<file path="src/rtl/gf2m8_multiplier.sv">
// gf2m8_multiplier
// GF(2^8) multiplier over p(x) = x^8 + x^4 + x^3 + x^2 + 1 (0x11D).
// The combinational product z is for same-cycle use inside processing elements.
// The registered copy z_q, qualified by out_valid, is for pipelined stages.

module gf2m8_multiplier (
   input  logic       clk,
   input  logic       rst,
   input  logic [7:0] x,
   input  logic [7:0] y,
   output logic [7:0] z,
   input  logic       in_valid,
   output logic [7:0] z_q,
   output logic       out_valid
);

   // Carry-less product of x and y. Bit k is the XOR of every partial product whose exponents sum to k.
   logic [14:0] clProduct;

   // Product after folding bits 14..8 back into the field.
   logic [14:0] reducedProduct;

   // Next-state value for the registered product.
   logic [7:0]  z_d;

   // Next-state value for the registered valid flag.
   logic        out_valid_d;

   // Build the 15-bit carry-less product as an AND plane feeding XOR trees.
   always_comb begin
      clProduct = '0;
      for (int i = 0; i < 8; i++) begin
         for (int j = 0; j < 8; j++) begin
            clProduct[i + j] = clProduct[i + j] ^ (x[i] & y[j]);
         end
      end
   end

   // Fold from the top bit downwards using x^8 = x^4 + x^3 + x^2 + 1.
   // XOR-ing 0x11D shifted to bit k clears bit k and injects its reduction terms lower down.
   // Every shift is a constant, so this unrolls into a fixed XOR matrix.
   always_comb begin
      reducedProduct = clProduct;
      for (int k = 14; k >= 8; k--) begin
         if (reducedProduct[k]) begin
            reducedProduct = reducedProduct ^ (15'h011D << (k - 8));
         end
      end
   end

   // The combinational output depends only on x and y, never on the registered path.
   assign z = reducedProduct[7:0];

   // Capture a new product only for qualified samples; otherwise hold the last one.
   always_comb begin
      z_d         = z_q;
      out_valid_d = in_valid;
      if (in_valid) begin
         z_d = z;
      end
   end

   // Pipeline register with synchronous reset; the sample presented during reset is discarded.
   always_ff @(posedge clk) begin
      if (rst) begin
         z_q       <= 8'h00;
         out_valid <= 1'b0;
      end else begin
         z_q       <= z_d;
         out_valid <= out_valid_d;
      end
   end

endmodule

</file>
<file path="config.mk">
export PLATFORM = ihp-sg13g2
export DESIGN_NAME = gf2m8_multiplier
export DESIGN_NICKNAME = d
export VERILOG_FILES = /design/src/rtl/gf2m8_multiplier.sv
export SDC_FILE = /design/constraint.sdc
export NUM_CORES = 1
export LEC_CHECK = 0
export BUFFER_PORTS_ARGS = -buffer_cell sg13g2_buf_1
export CAP_MARGIN = 20
export CORE_UTILIZATION = 36
export DETAILED_ROUTE_END_ITERATION = 8
export GPL_ROUTABILITY_DRIVEN = 0
export SETUP_SLACK_MARGIN = 0.05
export SYNTH_ARGS = -nofsm -noshare
export SYNTH_HDL_FRONTEND = slang
export SYNTH_SLANG_ARGS = --single-unit
</file>
<file path="constraint.sdc">
create_clock -name clk -period 1.5 [get_ports clk]
set_clock_uncertainty 0.2 [all_clocks]
set_input_delay 0.225 -clock clk [delete_from_list [all_inputs] [get_ports clk]]
set_output_delay 0.225 -clock clk [all_outputs]
set_load 0.03 [all_outputs]
</file>
<file path="ihp-sg13g2_excerpts/config.mk">
# Some lines of ihp-sg13g2/config.mk
# The design's config.mk overrides what is set with ?=.
export DONT_USE_CELLS += \
sg13g2_lgcp_1 \
sg13g2_sighold \
sg13g2_slgcp_1 \
sg13g2_dfrbp_2
export IO_PLACER_V ?= Metal2
export IO_PLACER_H ?= Metal3
export MIN_ROUTING_LAYER    ?= Metal2
export MAX_ROUTING_LAYER    ?= Metal5
</file>
<file path="ihp-sg13g2_excerpts/tech.lef">
# Some lines of ihp-sg13g2/lef/sg13g2_tech.lef
LAYER Metal1
  TYPE ROUTING ;
  DIRECTION HORIZONTAL ;
  PITCH 0.42 ;
  WIDTH 0.16 ;
END Metal1
LAYER Metal2
  TYPE ROUTING ;
  DIRECTION VERTICAL ;
  PITCH 0.48 ;
  WIDTH 0.20 ;
END Metal2
LAYER Metal3
  TYPE ROUTING ;
  DIRECTION HORIZONTAL ;
  PITCH 0.42 ;
  WIDTH 0.20 ;
END Metal3
LAYER Metal4
  TYPE ROUTING ;
  DIRECTION VERTICAL ;
  PITCH 0.48 ;
  WIDTH 0.20 ;
END Metal4
LAYER Metal5
  TYPE ROUTING ;
  DIRECTION HORIZONTAL ;
  PITCH 0.42 ;
  WIDTH 0.20 ;
END Metal5
# Some lines of ihp-sg13g2/lef/sg13g2_stdcell.lef
SITE CoreSite
  CLASS CORE ;
  SIZE 0.48 BY 3.78 ;
END CoreSite
</file>
<file path="ihp-sg13g2_excerpts/setRC.tcl">
# Some lines of ihp-sg13g2/setRC.tcl
# Resistance in kohm and capacitance in pF, per um of wire. Final timing uses extracted values instead.
set_layer_rc -layer Metal2 -resistance 2.53519E-03 -capacitance 1.69121E-04
set_layer_rc -layer Metal3 -resistance 1.54329E-03 -capacitance 1.82832E-04
set_layer_rc -layer Metal4 -resistance 6.31424E-04 -capacitance 1.66454E-04
set_layer_rc -layer Metal5 -resistance 6.84051E-04 -capacitance 8.57431E-05
set_wire_rc -signal -resistance 2.07259E-03 -capacitance 1.73072E-04
set_wire_rc -clock -resistance 2.48603E-03 -capacitance 1.44812E-04
</file>
<file path="ihp-sg13g2_excerpts/cells.lib">
/* Parts of the Liberty data used for synthesis and timing (excerpt, values as in the source). It
   holds, for a selection of cell families, the type with the most total area after synthesis (run
   1). It also covers part of the worst setup path after layout (run 1). Delay tables are given for
   some arcs of that path, cut to the rows and columns near its slews and loads. Of an arc's
   conditions, only those that set its delay on the path are kept. Everything else is left out. */
/* ihp-sg13g2/lib/sg13g2_stdcell_typ_1p20V_25C.lib */
library (sg13g2_stdcell_typ_1p20V_25C) {
  delay_model : table_lookup;
  capacitive_load_unit (1,pf);
  leakage_power_unit : "1pW";
  time_unit : "1ns";
  voltage_unit : "1V";
  input_threshold_pct_fall : 50;
  input_threshold_pct_rise : 50;
  nom_temperature : 25;
  nom_voltage : 1.2;
  output_threshold_pct_fall : 50;
  output_threshold_pct_rise : 50;
  slew_lower_threshold_pct_fall : 20;
  slew_lower_threshold_pct_rise : 20;
  slew_upper_threshold_pct_fall : 80;
  slew_upper_threshold_pct_rise : 80;
  operating_conditions (sg13g2_stdcell_typ_1p20V_25C) {
    process : 1;
    temperature : 25;
    voltage : 1.2;
  }
  lu_table_template (TIMING_DELAY_7x7ds1) {
    variable_1 : input_net_transition;
    variable_2 : total_output_net_capacitance;
  }
  cell (sg13g2_buf_1) {
    area : 7.2576;
    pin (X) {
      direction : "output";
      function : "A";
      max_capacitance : 0.3;
      timing () {
        related_pin : "A";
        timing_sense : positive_unate;
        timing_type : combinational;
        cell_rise (TIMING_DELAY_7x7ds1) {
          index_1 ("0.0186, 0.0966, 0.174, 0.3294");
          index_2 ("0.001, 0.0234");
          values ( \
            "0.0497009, 0.115315", \
            "0.0829743, 0.149228", \
            "0.103788, 0.170779", \
            "0.132908, 0.202704" \
          );
        }
      }
    }
    pin (A) {
      direction : "input";
      capacitance : 0.00226339;
    }
  }
  cell (sg13g2_buf_16) {
    area : 45.36;
    pin (X) {
      direction : "output";
      function : "A";
      max_capacitance : 4.8;
      timing () {
        related_pin : "A";
        timing_sense : positive_unate;
        timing_type : combinational;
        cell_rise (TIMING_DELAY_7x7ds1) {
          index_1 ("0.0186, 0.0966, 0.174");
          index_2 ("0.001, 0.3744, 0.624");
          values ( \
            "0.0559696, 0.129942, 0.174003", \
            "0.09361, 0.168776, 0.212744", \
            "0.118026, 0.195208, 0.238981" \
          );
        }
      }
    }
    pin (A) {
      direction : "input";
      capacitance : 0.0170499;
    }
  }
  cell (sg13g2_buf_2) {
    area : 9.072;
    pin (X) {
      direction : "output";
      function : "A";
      max_capacitance : 0.6;
      timing () {
        related_pin : "A";
        timing_sense : positive_unate;
        timing_type : combinational;
        cell_rise (TIMING_DELAY_7x7ds1) {
          index_1 ("0.0186, 0.0966, 0.174");
          index_2 ("0.001, 0.0468, 0.078");
          values ( \
            "0.0560683, 0.126202, 0.169967", \
            "0.0935084, 0.164723, 0.20844", \
            "0.117733, 0.190429, 0.234213" \
          );
        }
      }
    }
    pin (A) {
      direction : "input";
      capacitance : 0.00261926;
    }
  }
  cell (sg13g2_dfrbpq_1) {
    area : 48.9888;
    cell_leakage_power : 510.516;
    pin (Q) {
      direction : "output";
      function : "IQ";
      max_capacitance : 0.3;
    }
    pin (CLK) {
      direction : "input";
      capacitance : 0.00276968;
    }
    pin (D) {
      direction : "input";
      capacitance : 0.00141962;
    }
    pin (RESET_B) {
      direction : "input";
      capacitance : 0.00508666;
    }
    ff (IQ,IQN) {
      clear : "RESET_B'";
      clocked_on : "CLK";
      next_state : "D";
    }
  }
  cell (sg13g2_nand2_1) {
    area : 7.2576;
    cell_leakage_power : 81.2456;
    pin (Y) {
      direction : "output";
      function : "!(A*B)";
      max_capacitance : 0.3;
      timing () {
        related_pin : "A";
        timing_sense : negative_unate;
        timing_type : combinational;
        cell_fall (TIMING_DELAY_7x7ds1) {
          index_1 ("0.0186, 0.0966, 0.174");
          index_2 ("0.001, 0.0234");
          values ( \
            "0.0301493, 0.124142", \
            "0.0529312, 0.165599", \
            "0.0657727, 0.201198" \
          );
        }
      }
    }
    pin (A) {
      direction : "input";
      capacitance : 0.00288593;
    }
    pin (B) {
      direction : "input";
      capacitance : 0.00297812;
    }
  }
  cell (sg13g2_xnor2_1) {
    area : 14.5152;
    cell_leakage_power : 194.767;
    pin (Y) {
      direction : "output";
      function : "!(A^B)";
      max_capacitance : 0.3;
      timing () {
        related_pin : "A";
        timing_sense : positive_unate;
        timing_type : combinational;
        when : "B";
        cell_rise (TIMING_DELAY_7x7ds1) {
          index_1 ("0.0186, 0.0966, 0.174");
          index_2 ("0.001, 0.0234, 0.039");
          values ( \
            "0.0729248, 0.140903, 0.184162", \
            "0.10391, 0.172873, 0.216345", \
            "0.125105, 0.195179, 0.238819" \
          );
        }
      }
      timing () {
        related_pin : "A";
        timing_sense : non_unate;
        timing_type : combinational;
        cell_rise (TIMING_DELAY_7x7ds1) {
          index_1 ("0.0186, 0.0966, 0.174");
          index_2 ("0.001, 0.0234, 0.039");
          values ( \
            "0.0543961, 0.186415, 0.276347", \
            "0.0819378, 0.218583, 0.308879", \
            "0.0990472, 0.246367, 0.337443" \
          );
        }
      }
      timing () {
        related_pin : "B";
        timing_sense : non_unate;
        timing_type : combinational;
        cell_rise (TIMING_DELAY_7x7ds1) {
          index_1 ("0.0186, 0.0966, 0.174");
          index_2 ("0.001, 0.0234");
          values ( \
            "0.04714, 0.18021", \
            "0.0754391, 0.216223", \
            "0.0931871, 0.250497" \
          );
        }
      }
    }
    pin (A) {
      direction : "input";
      capacitance : 0.00562179;
    }
    pin (B) {
      direction : "input";
      capacitance : 0.00508831;
    }
  }
}
</file>
## Word-level counts from Yosys, hierarchy flattened

Index checks and enable logic that the tools add are counted.

| operators by class | value |
|---|---|
| multiplexer cells | 7 |
| bitwise operators | 120 |

Operator list:

| operator | number |
|---|---|
| bitwise AND 1 bit | 64 |
| bitwise XOR 1 bit | 49 |
| NOT 4 bit | 7 |
| 2-to-1 mux 11 bit | 1 |
| 2-to-1 mux 10 bit | 1 |
| 2-to-1 mux 9 bit | 1 |
| 2-to-1 mux 8 bit | 1 |
| 2-to-1 mux 7 bit | 1 |
| 2-to-1 mux 6 bit | 1 |
| 2-to-1 mux 5 bit | 1 |

| word-level totals | value |
|---|---|
| register bits | 9 |
| input bits | 19 |
| output and inout port bits | 17 |
| word-level logic and storage cells | 129 |

## Depth between registers and ports, before layout

Gate-level depths: netlist (run 1).

| logic depth | value |
|---|---|
| depth after elaboration | 21 |
| gate-level depth with buffers | 10 |
| mapped depth without buffers | 8 |

## Worst setup path after synthesis (run 1)

No wires, ideal clock.

| path | value |
|---|---|
| kind | in2reg |
| start point | in x[6] |
| end point | reg z_q[2] |
| library setup time | 0.119 ns |
| arrival | 1.420 ns |
| required time | 1.181 ns |
| setup slack | -0.239 ns |
| stages on the path | 9 |
| buffers on the path | 2 |
| cell sequence | buf_8 > buf_2 > a221oi_1 > a21oi_1 > a22oi_1 > o21ai_1 > xnor2_1 > xnor2_1 > a21o_1 |

| on the way | value |
|---|---|
| word-level cells in the longest chain between the ends | 10 |
| elaborated cells between the ends (all ways) | 21 |
| those cells by class | mux (6); bitwise (15) |

Ends and longest elaborated chain:

| element | line | RTL |
|---|---|---|
| start: declaration | 9 | `input logic [7:0] x,` |
| bitwise AND 1 bit | 34 | `clProduct[i + j] = clProduct[i + j] ^ (x[i] & y[j]);` |
| bitwise XOR 1 bit (2 in series) | 34 |  |
| NOT 4 bit (no line) | n/a |  |
| 2-to-1 mux 11 bit | 45 | `if (reducedProduct[k]) begin` |
| NOT 4 bit (no line) | n/a |  |
| 2-to-1 mux 10 bit | 45 |  |
| NOT 4 bit (no line) | n/a |  |
| 2-to-1 mux 9 bit | 45 |  |
| 2-to-1 mux 5 bit * | 45 |  |
| net z[2] | 11 | `output logic [7:0] z,` |
| end signal: assignment | 69 | `z_q <= z_d;` |
| end: declaration | 13 | `output logic [7:0] z_q,` |

Mark *: on every way through the listed nets, which the timed path passes. The rest lies on a longest branch.
A chain may end at the register's enable or synchronous reset.

## Worst setup path in the final report (run 1)

| path | value |
|---|---|
| start point | in y[5] |
| end point | out z[4] |

| on the way | value |
|---|---|
| word-level cells in the longest chain between the ends | 13 |
| elaborated cells between the ends (all ways) | 30 |
| those cells by class | mux (7); bitwise (23) |

Ends and longest elaborated chain:

| element | line | RTL |
|---|---|---|
| start: declaration | 10 | `input logic [7:0] y,` |
| bitwise AND 1 bit | 34 |  |
| bitwise XOR 1 bit (5 in series) | 34 |  |
| NOT 4 bit (no line) | n/a |  |
| 2-to-1 mux 11 bit | 45 |  |
| NOT 4 bit (no line) | n/a |  |
| 2-to-1 mux 10 bit | 45 |  |
| NOT 4 bit (no line) | n/a |  |
| 2-to-1 mux 9 bit | 45 |  |
| 2-to-1 mux 5 bit * | 45 |  |
| end: declaration | 11 |  |

Mark *: on every way between the ends. The rest lies on a longest branch, timed or not.

## The excerpt's cells in the synthesized netlist (run 1)

Instances and area:

| library cell | number | area of all instances (um^2) |
|---|---|---|
| xnor2_1 | 57 | 827.4 |
| dfrbpq_1 | 9 | 440.9 |
| nand2_1 | 58 | 420.9 |
| buf_16 | 1 | 45.4 |
| buf_2 | 5 | 45.4 |
| buf_1 | 3 | 21.8 |
| types not in the excerpt (19) | 76 | 820.0 |
| total | 209 | 2621.7 |

## Worst setup path after layout (run 1), arc by arc

Extracted parasitics: loads include the wires, and delays are computed at the effective capacitance, not at the whole load.

| launch | value |
|---|---|
| kind | in2out |
| input arrival | 0.2250 ns |

Arc by arc:

| library cell | pins | edges | wire delay to the input (ns) | slew at the input (ns) | fanout | load (pF) | arc delay (ns) |
|---|---|---|---|---|---|---|---|
| buf_16 | A->X | rise->rise | 0.0003 | 0.0007 | 3 | 0.0362 | 0.0542 |
| buf_16 | A->X | rise->rise | 0.0004 | 0.0218 | 4 | 0.0228 | 0.0618 |
| nand2_1 | A->Y | rise->fall | 0.0003 | 0.0197 | 1 | 0.0084 | 0.0616 |
| xnor2_1 | A->Y | fall->rise | 0.0001 | 0.0576 | 1 | 0.0082 | 0.1113 |
| xnor2_1 | B->Y | rise->rise | 0.0001 | 0.0961 | 1 | 0.0134 | 0.1532 |
| xnor2_1 | A->Y | rise->rise | 0.0003 | 0.1418 | 2 | 0.0105 | 0.1524 |
| buf_1 | A->X | rise->rise | 0.0001 | 0.1204 | 1 | 0.0036 | 0.0971 |
| buf_2 | A->X | rise->rise | 0.0000 | 0.0286 | 2 | 0.0139 | 0.0805 |
| xnor2_1 | B->Y | rise->rise | 0.0002 | 0.0389 | 2 | 0.0123 | 0.1223 |
| xnor2_1 | A->Y | rise->rise | 0.0001 | 0.1300 | 1 | 0.0061 | 0.1289 |
| buf_2 | A->X | rise->rise | 0.0001 | 0.0911 | 1 | 0.0336 | 0.1410 |

| end of the path | value |
|---|---|
| arrival | 1.3921 ns |
| required time | 1.0750 ns |
| setup slack | -0.3171 ns |

==> results.py, run 1 <==
metrics = {
    "run_status": {
        "status": "finished with violations",
        "violations": "setup timing",
    },
    "clock_tree": {
        "numCtsBuffers": 3,
        "clk_pin_slew_worst_paths_ns": 0.04,
        "cts_buffer_depth": 2,
        "cts_sinks": 9,
        "h-tree-depth": 1,
        "ctsRootBufferMaster": "buf_4",
        "clk_latency_ns": 0.17,
        "cts_tree": "built",
    },
    "floorplan": {
        "start_util_pct": 37.1,
        "dieArea_mm2": 0.0145,
        "pin_count": 36,
        "die_w_um": 120,
        "core_area_mm2": 0.00707,
        "fp.dieH_um": 120,
        "nWellTaps": 0,
        "rows": 22,
    },
    "worst_setup_path": {
        "crit_start": "y[5]",
        "start_kind": "input pin",
        "crit_required_ns": 1.07,
        "r2r-end": "z_q[2]$_SDFFE_PP0P_",
        "r2r_slack_ns": 0.78,
        "crit_type": "input pin to primary output",
        "cp_max_fo": 4,
        "cp.arrival_ns": 1.39,
        "r2r_start": "z_q[2]$_SDFFE_PP0P_",
        "endpoint_kind": "primary output",
        "r2r_cells": 3,
    },
    "finish": {
        "final_cell_mix": "60 x buf_1, 57 x xnor2_1, 47 x nand2_1, 27 x buf_2",
        "n_fill_cell": 431,
        "design_area_mm2": 0.00401,
        "area_growth_pct": 52.9,
        "layout_commonest_cell": "buf_1",
        "seq_area_um2": 441,
        "multi_input_area_mm2": 0.00202,
        "antenna_cells": 0,
        "fin_nets": 338,
        "drive_gt1_share_pct": 22.6,
    },
    "sta": {
        "maxSlewHeadroom_pct": 91.2,
        "worst_slack_ns": -0.317,
        "min_period_ns": 1.82,
        "rsz0062_at_grt": "true",
        "max_slew.worst_pin.slew_ns": 0.220,
        "drv_fanout": 0,
        "max_freq_mhz": 550,
        "period_share_pct": 121,
        "hold_violations": 0,
        "slew_viol_final": 0,
        "finalSetupViolations": 16,
    },
    "synthesis": {
        "synth_area_leader_cell": "xnor2_1",
        "synth_area_mm2": 0.00262,
        "synth_cell_types": 25,
        "synth.avg_cell_area_um2": 12.5,
        "synth_top_cell_area_share_pct": 31.6,
        "synth-compound-area-share_pct": 8.58,
        "seq_area_frac_synth_pct": 16.8,
        "synth_comb_area_leader": "XOR/XNOR gates",
        "synth_xor_area_share_pct": 38.8,
        "synth_mux_area_share_pct": 2.08,
        "synth-simple-area-share_pct": 25.3,
        "ys_ff_latch": 9,
        "synthCells": 209,
        "yosys_warnings": 1,
        "yosys-top-cells-area": "xnor2_1 32%, dfrbpq_1 17%, nand2_1 16%",
    },
    "routing": {
        "dr.pass1.iters": 4,
        "routed_wirelength_mm": 6.04,
        "vias": 1562,
        "drc": 0,
        "drt-wirelength-per-cell_um": 19.0,
        "drt-initial-drc-count": 61,
        "vias_per_cell": 4.91,
        "postRouteAntennaNets": 0,
    },
    "place": {
        "portBuffers": 35,
        "placed_cell_area_mm2": 0.00327,
        "dpl.hpwl_mm": 4.84,
        "dp_slack_ns": -0.435,
    },
    "min_path": {
        "min_from": "rst",
        "whs_path_depth": 2,
        "min_to": "z_q[1]$_SDFFE_PP0P_",
        "hold_path_class": "input pin to flop",
    },
    "global_routing": {
        "grt_pass1_vias": 1641,
        "grt_max_degree": 9,
        "grt_antenna_before_repair": 0,
        "gr-total-overflow": 0,
        "grt_use_total_pct": 5.70,
        "grt_pass1_wl_mm": 9.49,
    },
    "pwr": {
        "leakage_nw": 218,
        "power.density_mw_per_mm2": 459,
        "max-vdd-ir-drop_mv": 6.39,
    },
    "job": {
        "max_cap_viol_count": 0,
    },
}
per-stage QoR:
stage          hold WS [ns]  TNS (ns)  instances  power, mW  utilization, %
2_1_floorplan         0.145     -1.43        217       1.16               -
3_3_place_gp         0.0873     -5.40        306       1.49            46.3
3_5_place_dp         0.0919     -5.63        306       1.50            46.3
4_1_cts              0.0846     -2.39        318       1.84            54.2
5_1_grt               0.111     -4.47        318       1.97            56.7
6_report             0.0890     -2.52        318       1.84            56.7
kinds of logic (layout without fill, tap and decap cells):
group | Yosys count | after routing
buffers and inverters | 18 | 119
DFF | 9 | 9
muxes | 3 | 3
xor gates and xnor gates | 70 | 70
and+or+nand+nor | 85 | 85
other | 1 | 9
AOI/OAI and AO/OA | 23 | 23
cells in the mapped netlist, drive strengths merged:
master and n:
a21o 1, a21oi 8, a221oi 1, a22oi 4, and2 2, buf 13, dfrbpq 9, inv 5
mux2 3, nand2 60, nand2b 6, nand3 1, nand3b 1, nor2 6, nor2b 7, nor3 2
o21ai 9, tiehi 1, xnor2 57, xor2 13
where the power goes:
part / switching, mW / internal, mW
Combinational: 0.663 / 0.620
Clock: 0.0574 / 0.0753
Sequential: 0.0160 / 0.407
area by class of cell:
type	count	area share, %
inverters	5	0.770
multi-input cells	181	50.4
tie cells	9	1.63
repair buffers	110	34.9
clock inverters	1	0.136
clock buffers	3	1.09
flip-flops and latches	9	11.0
worst max-delay path by stage:
stage / endpoint / slack, ns
after floorplan: z_q[2]$_SDFFE_PP0P_ / -0.22
after global placement: z[3] / -0.42
after detailed placement: z[3] / -0.44
after CTS: z[4] / -0.29
after global routing: z[4] / -0.44
final: z[4] / -0.32
worst max-delay path: stages:
cell and delay, ns:
buf_16 0.05, buf_16 0.06, nand2_1 0.06, xnor2_1 0.11
xnor2_1 0.15, xnor2_1 0.15, buf_1 0.10, buf_2 0.08
xnor2_1 0.12, xnor2_1 0.13, buf_2 0.14
metal layers:
metal | routed length (um) | track usage (%) | share of wire, % | vias to the layer above
Metal2 | 3330 | 14.6 | 55 | 668
Metal3 | 2560 | 8.88 | 42 | 29
Metal4 | 144 | 0 | 2.4 | 0
Metal5 | 0 | 0 | 0 | -
Metal1 | - | - | - | 865
what timing repair did:
| action | 4_1_cts | 5_1_grt |
|---|---|---|
| setup buffers | 10 | 5 |
| hold buffers | 0 | 0 |
| pin swaps | 32 | 28 |
| gates cloned | 0 | 0 |
| gates resized for setup | 60 | 27 |
| setup endpoints to repair | 16 | 16 |
flip-flops by register name, indices dropped and copies added, names as in the netlist:
register / flops
out_valid: 1
z_q: 8
(Power assumes the default switching activity.)
==> run 2: changes to the inputs <==
--- a/config.mk
+++ b/config.mk
@@ -6,10 +6,10 @@
 export NUM_CORES = 1
 export LEC_CHECK = 0
 export BUFFER_PORTS_ARGS = -buffer_cell sg13g2_buf_1
-export CAP_MARGIN = 20
 export CORE_UTILIZATION = 36
 export DETAILED_ROUTE_END_ITERATION = 8
 export GPL_ROUTABILITY_DRIVEN = 0
+export PLACE_DENSITY = 0.61
 export SETUP_SLACK_MARGIN = 0.05
 export SYNTH_ARGS = -nofsm -noshare
 export SYNTH_HDL_FRONTEND = slang
==> results.py, run 2 (synthesized netlist as in run 1, its figures left out) <==
metrics = {
    "place": {
        "dp_slack_ns": -0.546,
        "portBuffers": 35,
        "dpl.hpwl_mm": 4.79,
    },
    "finish": {
        "n_fill_cell": 415,
        "area_growth_pct": 59.9,
        "final_cell_mix": "57 x xnor2_1, 54 x buf_1, 49 x nand2_1, 21 x buf_8, 19 x buf_2",
        "largest_reg_flops": 8,
        "top_regs": "z_q x8, out_valid x1",
        "fin_nets": 335,
        "largest_register": "z_q",
        "final_util_pct": 59.3,
        "layout_commonest_cell": "xnor2_1",
        "antenna_cells": 0,
        "drive_gt1_share_pct": 23.5,
    },
    "clock_tree": {
        "cts_hold_buf": 0,
        "numCtsBuffers": 3,
        "h-tree-depth": 1,
        "clk_pin_slew_worst_paths_ns": 0.04,
        "clk_latency_ns": 0.16,
        "ctsRootBufferMaster": "buf_4",
        "cts_buffer_depth": 2,
        "cts_tree": "built",
        "cts_sinks": 9,
    },
    "floorplan": {
        "core_area_mm2": 0.00707,
        "pin_count": 36,
        "start_util_pct": 37.1,
        "dieArea_mm2": 0.0145,
        "rows": 22,
        "nWellTaps": 0,
        "die_w_um": 120,
        "fp.dieH_um": 120,
    },
    "pwr": {
        "max-vdd-ir-drop_mv": 4.02,
        "power.density_mw_per_mm2": 446,
        "leakage_nw": 214,
    },
    "worst_setup_path": {
        "cp.arrival_ns": 1.38,
        "cp_max_fo": 5,
        "crit_required_ns": 1.07,
        "crit_type": "input pin to primary output",
        "endpoint_kind": "primary output",
        "start_kind": "input pin",
    },
    "sta": {
        "period_share_pct": 121,
        "maxSlewHeadroom_pct": 91.3,
        "max_freq_mhz": 553,
        "worst_slack_ns": -0.309,
        "rsz0062_at_grt": "true",
        "max_slew.worst_pin.slew_ns": 0.218,
        "finalSetupViolations": 15,
        "drv_fanout": 0,
        "min_period_ns": 1.81,
        "slew_viol_final": 0,
        "hold_violations": 0,
    },
    "global_routing": {
        "grt_pass1_vias": 1674,
        "grt_use_total_pct": 5.95,
        "grt_pass1_wl_mm": 10.0,
        "grt_max_degree": 9,
        "grt_antenna_before_repair": 0,
        "gr-total-overflow": 0,
    },
    "routing": {
        "postRouteAntennaNets": 0,
        "drc": 0,
        "routed_wirelength_mm": 6.16,
        "vias": 1516,
        "drt-initial-drc-count": 81,
        "vias_per_cell": 4.81,
        "dr.pass1.iters": 4,
        "drt-wirelength-per-cell_um": 19.5,
    },
    "job": {
        "max_cap_viol_count": 0,
    },
    "run_status": {
        "violations": "setup timing",
        "status": "finished with violations",
    },
    "min_path": {
        "hold_path_class": "input pin to flop",
    },
}
==> run 2: changes by cell type in the layout (fill, tap and decap cells not counted), sizes merged <==
cell,previous run,this run
buf,113,110
==> run 2: power breakdown <==
part           switching (mW)  internal [mW]  total, mW
Combinational           0.676          0.643       1.32
Sequential             0.0170          0.407      0.424
Clock                  0.0512         0.0752      0.127
==> run 2: layer usage <==
layer | global-route usage [%] | up-vias | wire [um]
Metal1 | - | 870 | -
Metal2 | 16.0 | 621 | 3530
Metal3 | 8.67 | 25 | 2460
Metal4 | 0 | 0 | 160
Metal5 | 0 | - | 0
==> run 2: per-stage QoR <==
stage	power (mW)	cell area, um^2	setup TNS [ns]	instances	hold WS (ns)
after detailed placement	1.50	3270	-7.10	301	0.100
after global placement	1.48	3260	-4.86	300	0.0908
after global routing	2.00	4190	-4.26	315	0.121
final	1.87	4190	-2.54	315	0.109
after floorplan	1.16	2800	-1.43	217	0.145
after CTS	1.87	4090	-2.64	316	0.102
==> run 2: area by class of cell <==
type / instances / area, um^2 / share of cell area, %
clock buffers: 3 / 43.5 / 1.04
clock inverters: 1 / 5.44 / 0.130
inverters: 5 / 30.8 / 0.736
multi-input cells: 181 / 2020 / 48.1
flip-flops and latches: 9 / 441 / 10.5
tie cells: 9 / 65.3 / 1.56
repair buffers: 107 / 1590 / 37.9
==> run 2: repair_timing <==
| action | in CTS | in global routing |
|---|---|---|
| setup buffers | 17 | 7 |
| setup endpoints to repair | 16 | 16 |
| pin swaps | 35 | 22 |
| gates resized for setup | 87 | 21 |
==> run 2: critical path: stages <==
cell and delay, ns:
buf_16 0.05, nand2_2 0.06, xnor2_1 0.13, xnor2_1 0.14, xnor2_1 0.12, buf_1 0.10, xor2_1 0.14, xor2_1 0.16
xnor2_1 0.11, buf_2 0.14
==> run 2: final timing paths <==
check | cells past startpoint | to | start | slack, ns
setup / recovery | 10 | z[4] | y[7] | -0.31
setup reg to reg | 3 | z_q[2]$_SDFFE_PP0P_ | z_q[2]$_SDFFE_PP0P_ | 0.78
hold / removal | 2 | z_q[6]$_SDFFE_PP0P_ | rst | 0.11
hold reg to reg | 2 | z_q[4]$_SDFFE_PP0P_ | z_q[4]$_SDFFE_PP0P_ | 0.11
